### src/rtl/spi_sub_burst.sv
// spi_sub_burst -- SPI subordinate (mode 0) bridging a SPI master onto the
// on-chip register bus, with auto-incrementing burst read and burst write.
// Everything runs on sclk; miso is the only falling-edge flop.
//
// Frame (MSB first): {op[1:0], addr[ADDR_W-1:0], payload[DATA_W-1:0]}
//   op 00 READ, 01 WRITE, 10 BURST_WRITE, 11 BURST_READ (payload[BURST_W-1:0] = N-1)
//
// Ports
//   sclk    in   SPI clock, the only clock of the block
//   rst_n   in   asynchronous active-low reset
//   cs_n    in   chip select, active low, sampled on rising sclk
//   mosi    in   serial data in, sampled on rising sclk
//   miso    out  serial data out, updated on falling sclk
//   r_en    out  register read strobe, one cycle per word
//   w_en    out  register write strobe, one cycle per word
//   addr    out  register address, valid while r_en|w_en
//   data_o  out  register write data, valid while w_en
//   data_i  in   register read data, sampled at the edge ending an r_en cycle
//   busy    out  high whenever the engine is not idle
//   abort   out  one-cycle pulse when cs_n cuts a transaction short
module spi_sub_burst #(
    parameter int ADDR_W  = 10,
    parameter int DATA_W  = 32,
    parameter int BURST_W = 4
) (
    input  logic              sclk,
    input  logic              rst_n,
    input  logic              cs_n,
    input  logic              mosi,
    output logic              miso,
    output logic              r_en,
    output logic              w_en,
    output logic [ADDR_W-1:0] addr,
    output logic [DATA_W-1:0] data_o,
    input  logic [DATA_W-1:0] data_i,
    output logic              busy,
    output logic              abort
);

    localparam int FRAME_W = 2 + ADDR_W + DATA_W;
    localparam int CNT_W   = $clog2(FRAME_W + 1);

    localparam logic [2:0] IDLE = 3'd0;
    localparam logic [2:0] CMD  = 3'd1;
    localparam logic [2:0] EXEC = 3'd2;
    localparam logic [2:0] RESP = 3'd3;
    localparam logic [2:0] BWR  = 3'd4;

    localparam logic [1:0] OP_READ   = 2'b00;
    localparam logic [1:0] OP_WRITE  = 2'b01;
    localparam logic [1:0] OP_BWRITE = 2'b10;
    localparam logic [1:0] OP_BREAD  = 2'b11;

    localparam logic [CNT_W-1:0] FRAME_LAST = CNT_W'(FRAME_W - 1);
    localparam logic [CNT_W-1:0] FRAME_PRE  = CNT_W'(FRAME_W - 2);
    localparam logic [CNT_W-1:0] WORD_LAST  = CNT_W'(DATA_W - 1);
    localparam logic [CNT_W-1:0] WORD_PRE   = CNT_W'(DATA_W - 2);

    logic [2:0]         state;
    logic [2:0]         state_nx;
    logic [CNT_W-1:0]   bit_cnt;
    logic [FRAME_W-2:0] rx_sr;
    logic [FRAME_W-1:0] tx_sr;
    logic [1:0]         op_r;
    logic [BURST_W-1:0] words_left;
    logic               in_hdr;

    logic [FRAME_W-1:0] frame;
    logic [1:0]         frame_op;
    logic               seg_last;
    logic               seg_pre;
    logic               more_words;
    logic               resp_done;

    // Full command as it stands on the edge that samples its last bit.
    assign frame    = {rx_sr, mosi};
    assign frame_op = frame[FRAME_W-1 -: 2];

    // RESP is split into segments: the FRAME_W-bit header, then DATA_W-bit
    // burst words. The next word is fetched during the last bit of the
    // current segment so it can follow without a gap.
    assign seg_last   = in_hdr ? (bit_cnt == FRAME_LAST) : (bit_cnt == WORD_LAST);
    assign seg_pre    = in_hdr ? (bit_cnt == FRAME_PRE)  : (bit_cnt == WORD_PRE);
    assign more_words = (words_left != '0);
    assign resp_done  = seg_last && !more_words;

    always_comb begin
        state_nx = state;
        if (cs_n) begin
            state_nx = IDLE;
        end else begin
            case (state)
                IDLE:    state_nx = CMD;
                CMD:     if (bit_cnt == FRAME_LAST) state_nx = EXEC;
                EXEC:    state_nx = (op_r == OP_BWRITE) ? BWR : RESP;
                RESP:    if (resp_done) state_nx = CMD;
                BWR:     state_nx = BWR;
                default: state_nx = IDLE;
            endcase
        end
    end

    always_ff @(posedge sclk or negedge rst_n) begin
        if (!rst_n) begin
            state      <= IDLE;
            bit_cnt    <= '0;
            rx_sr      <= '0;
            tx_sr      <= '0;
            op_r       <= OP_READ;
            words_left <= '0;
            in_hdr     <= 1'b0;
            r_en       <= 1'b0;
            w_en       <= 1'b0;
            addr       <= '0;
            data_o     <= '0;
            busy       <= 1'b0;
            abort      <= 1'b0;
        end else begin
            state <= state_nx;
            busy  <= (state_nx != IDLE);
            r_en  <= 1'b0;
            w_en  <= 1'b0;
            abort <= 1'b0;
            if (cs_n) begin
                bit_cnt    <= '0;
                words_left <= '0;
                in_hdr     <= 1'b0;
                // A command with no bits yet (just after a response) is not
                // a partial transaction, nor is a completed response.
                if ((state == CMD && bit_cnt != '0) ||
                    (state == RESP && !resp_done) ||
                    (state == BWR && bit_cnt != '0))
                    abort <= 1'b1;
            end else begin
                case (state)
                    IDLE: begin
                        rx_sr   <= {rx_sr[FRAME_W-3:0], mosi};
                        bit_cnt <= CNT_W'(1);
                    end
                    CMD: begin
                        if (bit_cnt == FRAME_LAST) begin
                            op_r    <= frame_op;
                            addr    <= frame[DATA_W +: ADDR_W];
                            bit_cnt <= '0;
                            if (frame_op == OP_WRITE || frame_op == OP_BWRITE) begin
                                w_en   <= 1'b1;
                                data_o <= frame[DATA_W-1:0];
                            end else begin
                                r_en <= 1'b1;
                            end
                            words_left <= (frame_op == OP_BREAD) ? frame[BURST_W-1:0] : '0;
                        end else begin
                            rx_sr   <= {rx_sr[FRAME_W-3:0], mosi};
                            bit_cnt <= bit_cnt + 1'b1;
                        end
                    end
                    EXEC: begin
                        // data_o still holds the WRITE payload for the echo.
                        tx_sr   <= {op_r, addr, (op_r == OP_WRITE) ? data_o : data_i};
                        bit_cnt <= '0;
                        in_hdr  <= 1'b1;
                    end
                    RESP: begin
                        if (seg_last) begin
                            bit_cnt <= '0;
                            in_hdr  <= 1'b0;
                            if (more_words) begin
                                tx_sr      <= {data_i, {(FRAME_W-DATA_W){1'b0}}};
                                words_left <= words_left - 1'b1;
                            end
                        end else begin
                            tx_sr   <= {tx_sr[FRAME_W-2:0], 1'b0};
                            bit_cnt <= bit_cnt + 1'b1;
                            if (seg_pre && more_words) begin
                                r_en <= 1'b1;
                                addr <= addr + 1'b1;
                            end
                        end
                    end
                    BWR: begin
                        rx_sr <= {rx_sr[FRAME_W-3:0], mosi};
                        if (bit_cnt == WORD_LAST) begin
                            w_en    <= 1'b1;
                            addr    <= addr + 1'b1;
                            data_o  <= {rx_sr[DATA_W-2:0], mosi};
                            bit_cnt <= '0;
                        end else begin
                            bit_cnt <= bit_cnt + 1'b1;
                        end
                    end
                    default: begin
                        bit_cnt <= '0;
                    end
                endcase
            end
        end
    end

    // Mode 0: present the next bit on the falling edge so the master samples
    // it on the following rising edge.
    always_ff @(negedge sclk or negedge rst_n) begin
        if (!rst_n)
            miso <= 1'b0;
        else
            miso <= (state == RESP) ? tx_sr[FRAME_W-1] : 1'b0;
    end

endmodule

### config.mk
export PLATFORM = asap7
export DESIGN_NAME = spi_sub_burst
export DESIGN_NICKNAME = d
export VERILOG_FILES = /design/src/rtl/spi_sub_burst.sv
export SDC_FILE = /design/constraint.sdc
export NUM_CORES = 1
export LEC_CHECK = 0
export BUFFER_PORTS_ARGS = -buffer_cell BUFx4_ASAP7_75t_R
export CORE_ASPECT_RATIO = 0.8
export CORE_MARGIN = 1.2
export CORE_UTILIZATION = 44
export CORNER = TC
export CTS_CLUSTER_DIAMETER = 30
export DETAILED_ROUTE_END_ITERATION = 7
export MAX_ROUTING_LAYER = M5
export PLACE_DENSITY = 0.73
export RECOVER_POWER = 50
export SYNTH_ARGS = -nofsm -noshare
export SYNTH_HDL_FRONTEND = slang
export SYNTH_SLANG_ARGS = --single-unit
### constraint.sdc
# times in ps, capacitances in fF
create_clock -name sclk -period 330 [get_ports sclk]
set_input_delay 33 -clock sclk [delete_from_list [all_inputs] [get_ports sclk]]
set_output_delay 33 -clock sclk [all_outputs]
set_load 2 [all_outputs]
After elaboration in Yosys (flattened, before gate mapping)
Cells that the tools add are included.
Widths: inputs -> output; s select.
{ "word_totals": {"out_inout_bits": 47, "ff_bits": 150, "in_bits": 36, "elab_cells": 119} }
{ "op_classes": {"n_reduce_logical": 28, "bitwise": 1, "add_sub_neg": 3, "mux": 50, "eq_ne": 23} }
{ "ops": {"columns": ["cell", "count"], "rows": [
  ["$mux 32", 4],
  ["$mux 44", 2],
  ["$pmux 44 s2", 1],
  ["$pmux 43 s2", 1],
  ["$pmux 32 s2", 1],
  ["$mux 43", 1],
  ["$mux 10", 4],
  ["$pmux 10 s3", 1],
  ["$mux 6", 4],
  ["$pmux 6 s4", 1],
  ["$mux 4", 5],
  ["$mux 1", 16],
  ["$pmux 3 s5", 1],
  ["$eq 6x5->1 const B", 2],
  ["$eq 6x6->1 const B", 2],
  ["$mux 3", 4],
  ["$ne 3x3->1 const B", 4],
  ["$reduce_bool 3->1", 4],
  ["$add 10x1->10 const B", 1],
  ["$ne 2x2->1 const B", 5],
  ["$reduce_and 3->1", 3],
  ["$pmux 4 s2", 1],
  ["$add 6x1->6 const B", 1],
  ["$eq 2x2->1 const B", 3],
  ["other kinds (20)", 33]
]} }

Depth between registers and ports, before layout
Gate-level depths: netlist of run 1.
{ "logic_depth": {"depth_word": 9, "depth_mapped": 11, "ltp_nobuf": 6} }

==> results.md, run 1 <==
* Nets at 1173
* Cell count after synthesis at 883
* Post-synthesis cell type count at 34
* Hold WC Path Type: primary input to asynchronous set/reset pin
* Ports at 83
* Worst Path Required at 297 ps
* Warnings, synthesis at 1
* Antenna cells at 0
* Crit. End Element: primary output
* Dpl hpwl at 1980 um
* Count leader, synth: DFFASRHQNx1
* Clock Latency Late Sink at 86 ps
* TNS Setup at -57.2 ps
* Routed length per instance at 2.19 um
* Drt drc at 0
* Final worst slack at -57.2 ps
* Synth area leader: DFFASRHQNx1
* Pwr/cell area at 7860 nW/um^2
* DP Area at 142 um^2
* Worst Path Max Fanout at 1
* Seq/Total Area, Yosys at 45.9%
* Synthesized area at 124 um^2
* Largest cells by area after synthesis: DFFASRHQNx1, OA21x2, AND2x2, NAND2x1, AOI21x1
* FF-to-FF Start: bit_cnt[1]$_DFF_PN0_
* Clock Tree Root: BUFx4
* Post-layout util at 54.0%
* Placer Congestion at 0.619
* Fin cells at 1260
* RSZ-0062 raised after global routing: yes
* Synth async-reset ratio at 100%
* Row cnt at 55
* Proportion of layout cells with a drive suffix above 1 at 36.6%
* Die ar. at 368 um^2
* Crit Path Category: flip-flop to primary output
* TritonCTS clock tree: built
* First-pass GRT wire length at 4380 um
* DIE WIDTH at 21.2 um
* Worst EP arrival at 354 ps
* Startpoint Class: flip-flop
* Number of global-route vias before repair at 8103
* #FFs+latches synth at 150
* Vias per std cell at 7.31
* Placed Cells at 1205
* Die Ht at 17.4 um
* Clock sink total at 150
* Maximum VDD drop at 0.00360 V
* Slew headroom at -96.5%
* H-tree Lvls at 4
* Final setup viols at 1
* Total Wirelength at 2760 um
* Design Area, Final at 150 um^2
* Slew Viols, Final at 142
* Maximum Capacitance Violations at 1
* Drt first pass iters at 4
* Core area at 277 um^2
* GRT overflow at 0
* Average size of a mapped cell at 0.140 um^2
* Largest net degree at the start of global routing at 142
* Area Overhead vs Synth at 20.9%
* IO buf count at 82
* Static leakage at 130 nW
* Most frequent cells after synthesis: DFFASRHQNx1, INVx1, OA21x2, AND2x2, NAND2x1
* Failing checks: capacitance limit, slew limit, setup timing
* CTS clock-pin slew for the worst setup and hold paths at 15 ps
* Routed Antenna Nets at 0
* Clock Skew at 8.46 ps
* Max Buffers Root-to-Sink at 2
* GRT Overall Usage at 12.0%
* Initial core utilization at 44.6%
* Synth Flop Type: DFFASRHQNx1
* Status: complete, but fails checks
* Crit. Startpoint: miso$_DFF_NN0_
* TritonCTS buffer count at 17
* Hold Fails Final Rpt at 0
* Routed vias at 9211
* Overall Power at 1.18 mW
* Drt initial violations at 296
* Area share of the largest cell type after synthesis at 45.9%
* Worst-Margin Slew at 629 ps
==> registers in the layout, summed over array words and instances (netlist names) <==
register,count
abort,1
addr,10
bit_cnt,6
busy,1
data_o,32
in_hdr,1
miso,1
op_r,2
r_en,1
rx_sr,43
state,3
tx_sr,44
w_en,1
words_left,4
==> cell families after synthesis <==
| group | synth area share [%] |
|---|---|
| flops | 45.9 |
| other cells | 0.0353 |
| compound gates | 24.2 |
| simple gates | 20.7 |
| xor+xnor | 0.518 |
| buf+inv | 8.51 |
| fa+ha+maj | 0.106 |
==> path summary, 6_finish.rpt <==
check / depth (start not counted) / to / slack (ps)
min in group sclk: 5 / words_left[0]$_DFFE_PN0P_ / 12
max in group asynchronous: 4 / rx_sr[39]$_DFFE_PN0P_ / 45
hold reg to reg: 1 / tx_sr[38]$_DFFE_PN0P_ / 56
setup / recovery: 2 / miso / -57
setup reg to reg: 7 / tx_sr[40]$_DFFE_PN0P_ / 5
hold / removal: 4 / rx_sr[10]$_DFFE_PN0P_ / 4
==> power by group <==
group | internal [mW] | switching, mW | total (mW)
logic | 0.0736 | 0.0826 | 0.156
registers | 0.461 | 0.0283 | 0.489
clock network | 0.321 | 0.211 | 0.532
total | 0.856 | 0.322 | 1.18
==> cell type report <==
cell class                      instances  area (um^2)
Clock buffer                           28         5.18
Tie cell                              150         6.56
Sequential cell                       150         56.9
Tap cell                              110         3.21
Fill cell                            1353          128
Clock inverter                          5        0.379
Inverter                              100         4.39
Multi-Input combinational cell        561         57.5
Timing Repair Buffer                  156         15.6
==> stage by stage <==
step,hold slack (ps),setup WS [ps]
after floorplan,11.8,-39.8
after global placement,38.2,8.41
after detailed placement,38.0,1.50
after CTS,1.88,-63.7
after global routing,0.300,-68.0
final,3.88,-57.2
==> per-layer routing <==
layer	up-vias	GRT usage [%]	wire [um]
M7	-	-	0
M3	654	16.8	1280
M6	0	-	0
M1	3342	-	-
M2	5142	23.8	1080
M4	73	2.67	331
M5	0	2.26	70
==> cells in the final DEF, fill, tap and decap left out, drive strengths merged, types with 3 or more instances in the layout <==
cell,count
DFFASRHQN,150
OAI22,9
AND3,62
AOI21,53
AOI22,5
NOR2,9
OR2,11
AO32,4
OA21,101
OAI21,5
BUF,184
OA22,3
AO21,45
INV,105
OR3,21
AO221,33
OA211,5
TIEHI,150
OR4,13
XNOR2,3
AND2,86
NAND2,79
AND4,5
==> worst max-delay path, stage by stage (launching register included) <==
cell         delay, ps
DFFASRHQNx1         59
INVx1               15
BUFx4f              20
==> timing repair <==
item | 4_1_cts | 5_1_grt
setup buffers | 1 | 7
hold endpoints to repair | 23 | 0
resized for setup | 2 | 8
endpoints found under the setup margin | 6 | 43
gates cloned | 1 | 1
pin swaps | 1 | 3
hold buffers | 13 | 0
Power figures use the tool's default switching activity.
==> run 2: changes to the inputs <==
TNS_END_PERCENT = 30   (was default)
==> results.md, run 2 (synthesized netlist as in run 1, its figures left out) <==
* Status: complete, but fails checks
* Failing checks: slew limit, setup timing
* First-pass GRT wire length at 4290 um (-2.0%)
* M3 WL at 1260 um (-1.6%)
* Drt drc at 0 (unchanged)
* Crit Path Category: flip-flop to primary output
* Slew Viols, Final at 100 (-30%)
* Final setup viols at 1 (unchanged)
* Die Ht at 17.4 um (unchanged)
* Placer Congestion at 0.622 (+0.37%)
* Pwr/cell area at 7680 nW/um^2 (-2.3%)
* Critical R2R Capture: tx_sr[34]$_DFFE_PN0P_
* Largest net degree at the start of global routing at 100 (-30%)
* Routed vias at 9114 (-1.1%)
* Clock Skew at 9.20 ps (+0.741 ps)
* Final worst slack at -58.6 ps (-1.40 ps)
* Number of global-route vias before repair at 8021 (-1.0%)
* M4 wire length at 303 um (-8.5%)
* Clock sink total at 150 (unchanged)
* TritonCTS clock tree: built
* RSZ-0062 raised after global routing: yes
* Worst r2r path cells at 8 (+1)
* Reg with most FFs: tx_sr
* Proportion of layout cells with a drive suffix above 1 at 35.4% (-1.2 points)
* Ports at 83 (unchanged)
* Vias per std cell at 7.28 (-0.42%)
* Core area at 277 um^2 (unchanged)
* Worst EP arrival at 356 ps (about the same)
* Startpoint Class: flip-flop
* Dpl hpwl at 1980 um (+0.17%)
* Max Buffers Root-to-Sink at 2 (unchanged)
* Largest registers: tx_sr: 44 flops, rx_sr: 43 flops, data_o: 32 flops
* Clock Latency Late Sink at 86 ps (about the same)
* Crit. Startpoint: miso$_DFF_NN0_
* Hold Fails Final Rpt at 0 (unchanged)
* GRT overflow at 0 (unchanged)
* FF-to-FF Start: bit_cnt[1]$_DFF_PN0_
* GRT Overall Usage at 11.8% (-0.26 points)
* M2 WL at 1070 um (-0.19%)
* Maximum VDD drop at 0.00377 V (+4.5%)
* CTS clock-pin slew for the worst setup and hold paths at 16 ps (about the same)
* Row cnt at 55 (unchanged)
* Worst Path Max Fanout at 1 (unchanged)
* Worst hold slack at 4.57 ps (+0.692 ps)
* Slew headroom at -41.4% (+55 points)
* Post-layout util at 53.3% (-0.68 points)
* Pre-CTS setup slack at 5.36 ps (+3.86 ps)
* Critical Path Sink: miso
* IO buf count at 82 (unchanged)
* Routed Antenna Nets at 0 (unchanged)
* Nets at 1165 (-0.68%)
* Area Overhead vs Synth at 19.3%
* Maximum Capacitance Violations at 0 (-1)
* Clock Tree Root: BUFx4
* Initial core utilization at 44.6% (unchanged)
* Hold WC Path Type: primary input to flip-flop
* H-tree Lvls at 4 (unchanged)
* TNS Setup at -58.6 ps (-1.40 ps)
* TritonCTS buffer count at 17 (unchanged)
* Worst-Margin Slew at 452 ps (-176 ps)
* Antenna cells at 0 (unchanged)
* Drt initial violations at 339 (+15%)
* Die ar. at 368 um^2 (unchanged)
* Crit. End Element: primary output
* Total Wirelength at 2700 um (-2.1%)
* DIE WIDTH at 21.2 um (unchanged)
* Largest register FFs at 44 (unchanged)
* Routed length per instance at 2.15 um (-1.4%)
* Static leakage at 126 nW (-2.9%)
* Drt first pass iters at 4 (unchanged)
* Reg2reg setup slack at 3 ps (-2 ps)
* Commonest cells after routing, fill and taps aside: DFFASRHQNx1, TIEHIx1, INVx1, OA21x2, AND2x2
* Worst Path Required at 297 ps (about the same)
[run 2: report_power, final]
| group | internal [mW] | switching (mW) | leakage, nW | total [mW] |
|---|---|---|---|---|
| logic | 0.0730 | 0.0819 | 91.5 | 0.155 |
| registers | 0.460 | 0.0281 | 27.7 | 0.488 |
| clock network | 0.269 | 0.223 | 7.12 | 0.492 |
[run 2: how the worst min path moves through the flow]
stage | startpoint | end | slack [ps] | depth (start not counted)
after detailed placement | tx_sr[41]$_DFFE_PN0P_ | tx_sr[41]$_DFFE_PN0P_ | 57 | 1
after floorplan | rst_n | abort$_DFF_PN0_ | 12 | 0
final | cs_n | state[0]$_DFF_PN0_ | 5 | 4
after global routing | cs_n | state[0]$_DFF_PN0_ | 0.8 | 4
after CTS | rst_n | state[1]$_DFF_PN0_ | 0.02 | 2
after global placement | tx_sr[41]$_DFFE_PN0P_ | tx_sr[41]$_DFFE_PN0P_ | 57 | 1
[run 2: metal layers]
metal  track usage, %  vias to the layer above  share of wire, %
M4               2.37                       68                11
M2               23.1                     5083                40
M6                  -                        0                 0
M5               2.14                        0               2.4
M3               16.9                      637                47
M7                  -                        -                 0
M1                  -                     3326                 -
[run 2: metrics by stage]
step	area [um^2]	instances	total power, mW
after floorplan	132	1032	0.594
after global placement	142	1210	0.651
after detailed placement	142	1210	0.652
after CTS	148	1251	1.14
after global routing	148	1252	1.17
final	148	1252	1.14
[run 2: critical path, cell delays in order (launching register included)]
cell,delay (ps)
DFFASRHQNx1,60
INVx1,16
BUFx4f,20
[run 2: final cells by class]
cell class | instances | area [um^2]
Clock buffer | 20 | 4.04
Multi-Input combinational cell | 561 | 57.1
Tie cell | 150 | 6.56
Timing Repair Buffer | 148 | 14.7
Fill cell | 1416 | 130
Inverter | 100 | 4.37
Sequential cell | 150 | 56.9
Clock inverter | 13 | 1.01
Tap cell | 110 | 3.21
[run 2: what timing repair did]
action	in CTS	in global routing
hold buffers	9	1
gates resized for setup	1	2
endpoints found under the setup margin	1	5
endpoints found under the hold margin	15	26
setup buffers	0	0
pin swaps	0	1
==> run 3: changes to the inputs <==
CORE_MARGIN = default   (was 1.2)
==> results.md, run 3 (synthesized netlist as in run 1, its figures left out) <==
* Ports at 83 (unchanged)
* WP buf/inv at 2 (unchanged)
* Worst EP arrival at 356 ps (about the same)
* Routed length per instance at 2.24 um (+3.8%)
* Crit. End Element: primary output
* Crit path max-delay cell type: DFFASRHQNx1
* Largest net degree at the start of global routing at 118 (+18%)
* Clock share of power at 43.0% (-0.4 points)
* Placer Congestion at 0.603 (-3.1%)
* Max Buffers Root-to-Sink at 2 (unchanged)
* Routed Antenna Nets at 0 (unchanged)
* Core area at 277 um^2 (unchanged)
* Static leakage at 135 nW (+6.6%)
* Commonest cells after routing, fill and taps aside: DFFASRHQNx1, TIEHIx1, INVx1, OA21x2, AND2x2
* Part of the power in registers at 43.1% (about the same)
* Fillers at 1398 (-1.3%)
* Multi-input logic area at 57.2 um^2 (+0.26%)
* DP Area at 143 um^2 (+0.37%)
* Reg2reg setup slack at -3 ps (-6 ps)
* FF-to-FF Start: bit_cnt[0]$_DFF_PN0_
* P_sw at 0.334 mW (+0.20%)
* Gate power share at 13.9% (+0.3 points)
* Drt initial violations at 215 (-37%)
* Clock Tree Root: BUFx4
* Proportion of layout cells with a drive suffix above 1 at 36.4% (+1.0 points)
* Worst Path Max Fanout at 1 (unchanged)
* GRT Overall Usage at 12.8% (+0.97 points)
* Hold Crit Start: data_i[26]
* Area Overhead vs Synth at 21.9%
* Nets at 1185 (+1.7%)
* Post-layout util at 54.4% (+1.1 points)
* Final setup viols at 12 (+11)
* Pwr/cell area at 7510 nW/um^2 (-2.2%)
* Vias per std cell at 7.32 (+0.51%)
* Total Wirelength at 2850 um (+5.5%)
* CP max stage delay at 60 ps (about the same)
* H-tree Lvls at 4 (unchanged)
* Largest registers: tx_sr: 44 flops, rx_sr: 43 flops, data_o: 32 flops
* P_int at 0.800 mW (-0.25%)
* WHS Endpoint: tx_sr[38]$_DFFE_PN0P_
* Drt drc at 0 (unchanged)
* Maximum VDD drop at 0.00358 V (-5.0%)
* Crit Path Category: flip-flop to primary output
* TritonCTS buffer count at 17 (unchanged)
* Row cnt at 55 (unchanged)
* CP cell instances: INVx1, BUFx4f
* Antenna cells at 0 (unchanged)
* Worst-Margin Slew at 544 ps (+91.1 ps)
* CTS clock-pin slew for the worst setup and hold paths at 16 ps (about the same)
* TritonCTS clock tree: built
* Switch share at 29.5% (+0.092 points)
* Hold Fails Final Rpt at 0 (unchanged)
* Crit-path leading delay family: flip-flops
* Worst r2r path cells at 7 (-1)
* Design Area, Final at 151 um^2 (+2.1%)
* Routed vias at 9307 (+2.1%)
* Clock Skew at 8.97 ps (-0.230 ps)
* GRT overflow at 0 (unchanged)
* Clock Latency Late Sink at 87 ps (+2 ps)
* RSZ-0062 raised after global routing: yes
* DIE WIDTH at 20.8 um (-1.9%)
* Status: complete, but fails checks
* Final worst slack at -59.2 ps (-0.608 ps)
* Reg with most FFs: tx_sr
* Failing checks: capacitance limit, slew limit, setup timing
* Number of global-route vias before repair at 8209 (+2.3%)
* Slew headroom at -69.9% (-28 points)
* Startpoint Class: flip-flop
* Drt first pass iters at 4 (unchanged)
* Largest register FFs at 44 (unchanged)
* First-pass GRT wire length at 4350 um (+1.4%)
* Maximum Capacitance Violations at 1 (+1)
* Clock sink total at 150 (unchanged)
* Worst hold path depth at 4 (unchanged)
* Critical R2R Capture: tx_sr[1]$_DFFE_PN0P_
* IO buf count at 82 (unchanged)
* Hold WC Path Type: primary input to flip-flop
* Register Area at 56.9 um^2 (unchanged)
* Pre-CTS setup slack at 1.55 ps (-3.82 ps)
* Die ar. at 353 um^2 (-4.1%)
* Dpl hpwl at 1970 um (-0.42%)
* Initial core utilization at 44.6% (unchanged)
* Worst hold slack at 4.94 ps (+0.372 ps)
* Worst Path Required at 297 ps (about the same)
* Slew Viols, Final at 118 (+18%)
* Overall Power at 1.13 mW (-0.12%)
* Die Ht at 17.0 um (-2.3%)
run 3: power groups by stage:
stage / Clock [mW] / Combinational [mW] / Sequential, mW
after floorplan: 0.00132 / 0.0990 / 0.494
after global placement: 0.00132 / 0.154 / 0.497
after detailed placement: 0.00132 / 0.155 / 0.498
after CTS: 0.491 / 0.157 / 0.488
after global routing: 0.509 / 0.167 / 0.490
final: 0.487 / 0.158 / 0.489
run 3: repair_timing:
action / 4_1_cts / 5_1_grt
endpoints found under the setup margin: 21 / 52
pin swaps: 3 / 9
hold buffers: 10 / 0
endpoints found under the hold margin: 46 / 0
setup buffers: 2 / 9
gates cloned: 2 / 5
resized for setup: 1 / 11
run 3: how the worst max path moves through the flow:
stage / startpoint / slack, ps / cells after the start / endpoint
floorplan: state[1]$_DFF_PN0_ / -40 / 6 / miso$_DFF_NN0_
global placement: bit_cnt[2]$_DFF_PN0_ / 6 / 7 / data_o[1]$_DFFE_PN0P_
detailed placement: bit_cnt[2]$_DFF_PN0_ / 2 / 7 / data_o[1]$_DFFE_PN0P_
CTS: miso$_DFF_NN0_ / -61 / 2 / miso
global route: miso$_DFF_NN0_ / -65 / 2 / miso
finish: miso$_DFF_NN0_ / -59 / 2 / miso
run 3: layout make-up:
class | instances | area share (%)
clock inverter | 11 | 0.599
clock buffer | 22 | 2.69
multi-input combinational | 562 | 37.9
inverter | 100 | 2.90
sequential | 150 | 37.7
tie | 150 | 4.34
timing repair buffer | 167 | 11.8
tap | 110 | 2.12
run 3: per-stage QoR:
stage | cells | TNS, ps
2_1_floorplan | 1032 | -641
3_3_place_gp | 1212 | 0
3_5_place_dp | 1212 | 0
6_report | 1272 | -68.5
5_1_grt | 1272 | -267
4_1_cts | 1258 | -60.6
run 3: tightest hold or removal path, cell delays in order:
cell,delay [ps]
BUFx4,23
NAND2x1,11
AO21x1,23
AOI22x1,12
run 3: layer usage:
| metal | part of all wire, % | wire length, um | track usage, % |
|---|---|---|---|
| M5 | 2.4 | 67 | 2.17 |
| M6 | 0 | 0 | - |
| M7 | 0 | 0 | - |
| M4 | 12 | 355 | 3.01 |
| M2 | 39 | 1100 | 24.6 |
| M3 | 47 | 1330 | 18.4 |
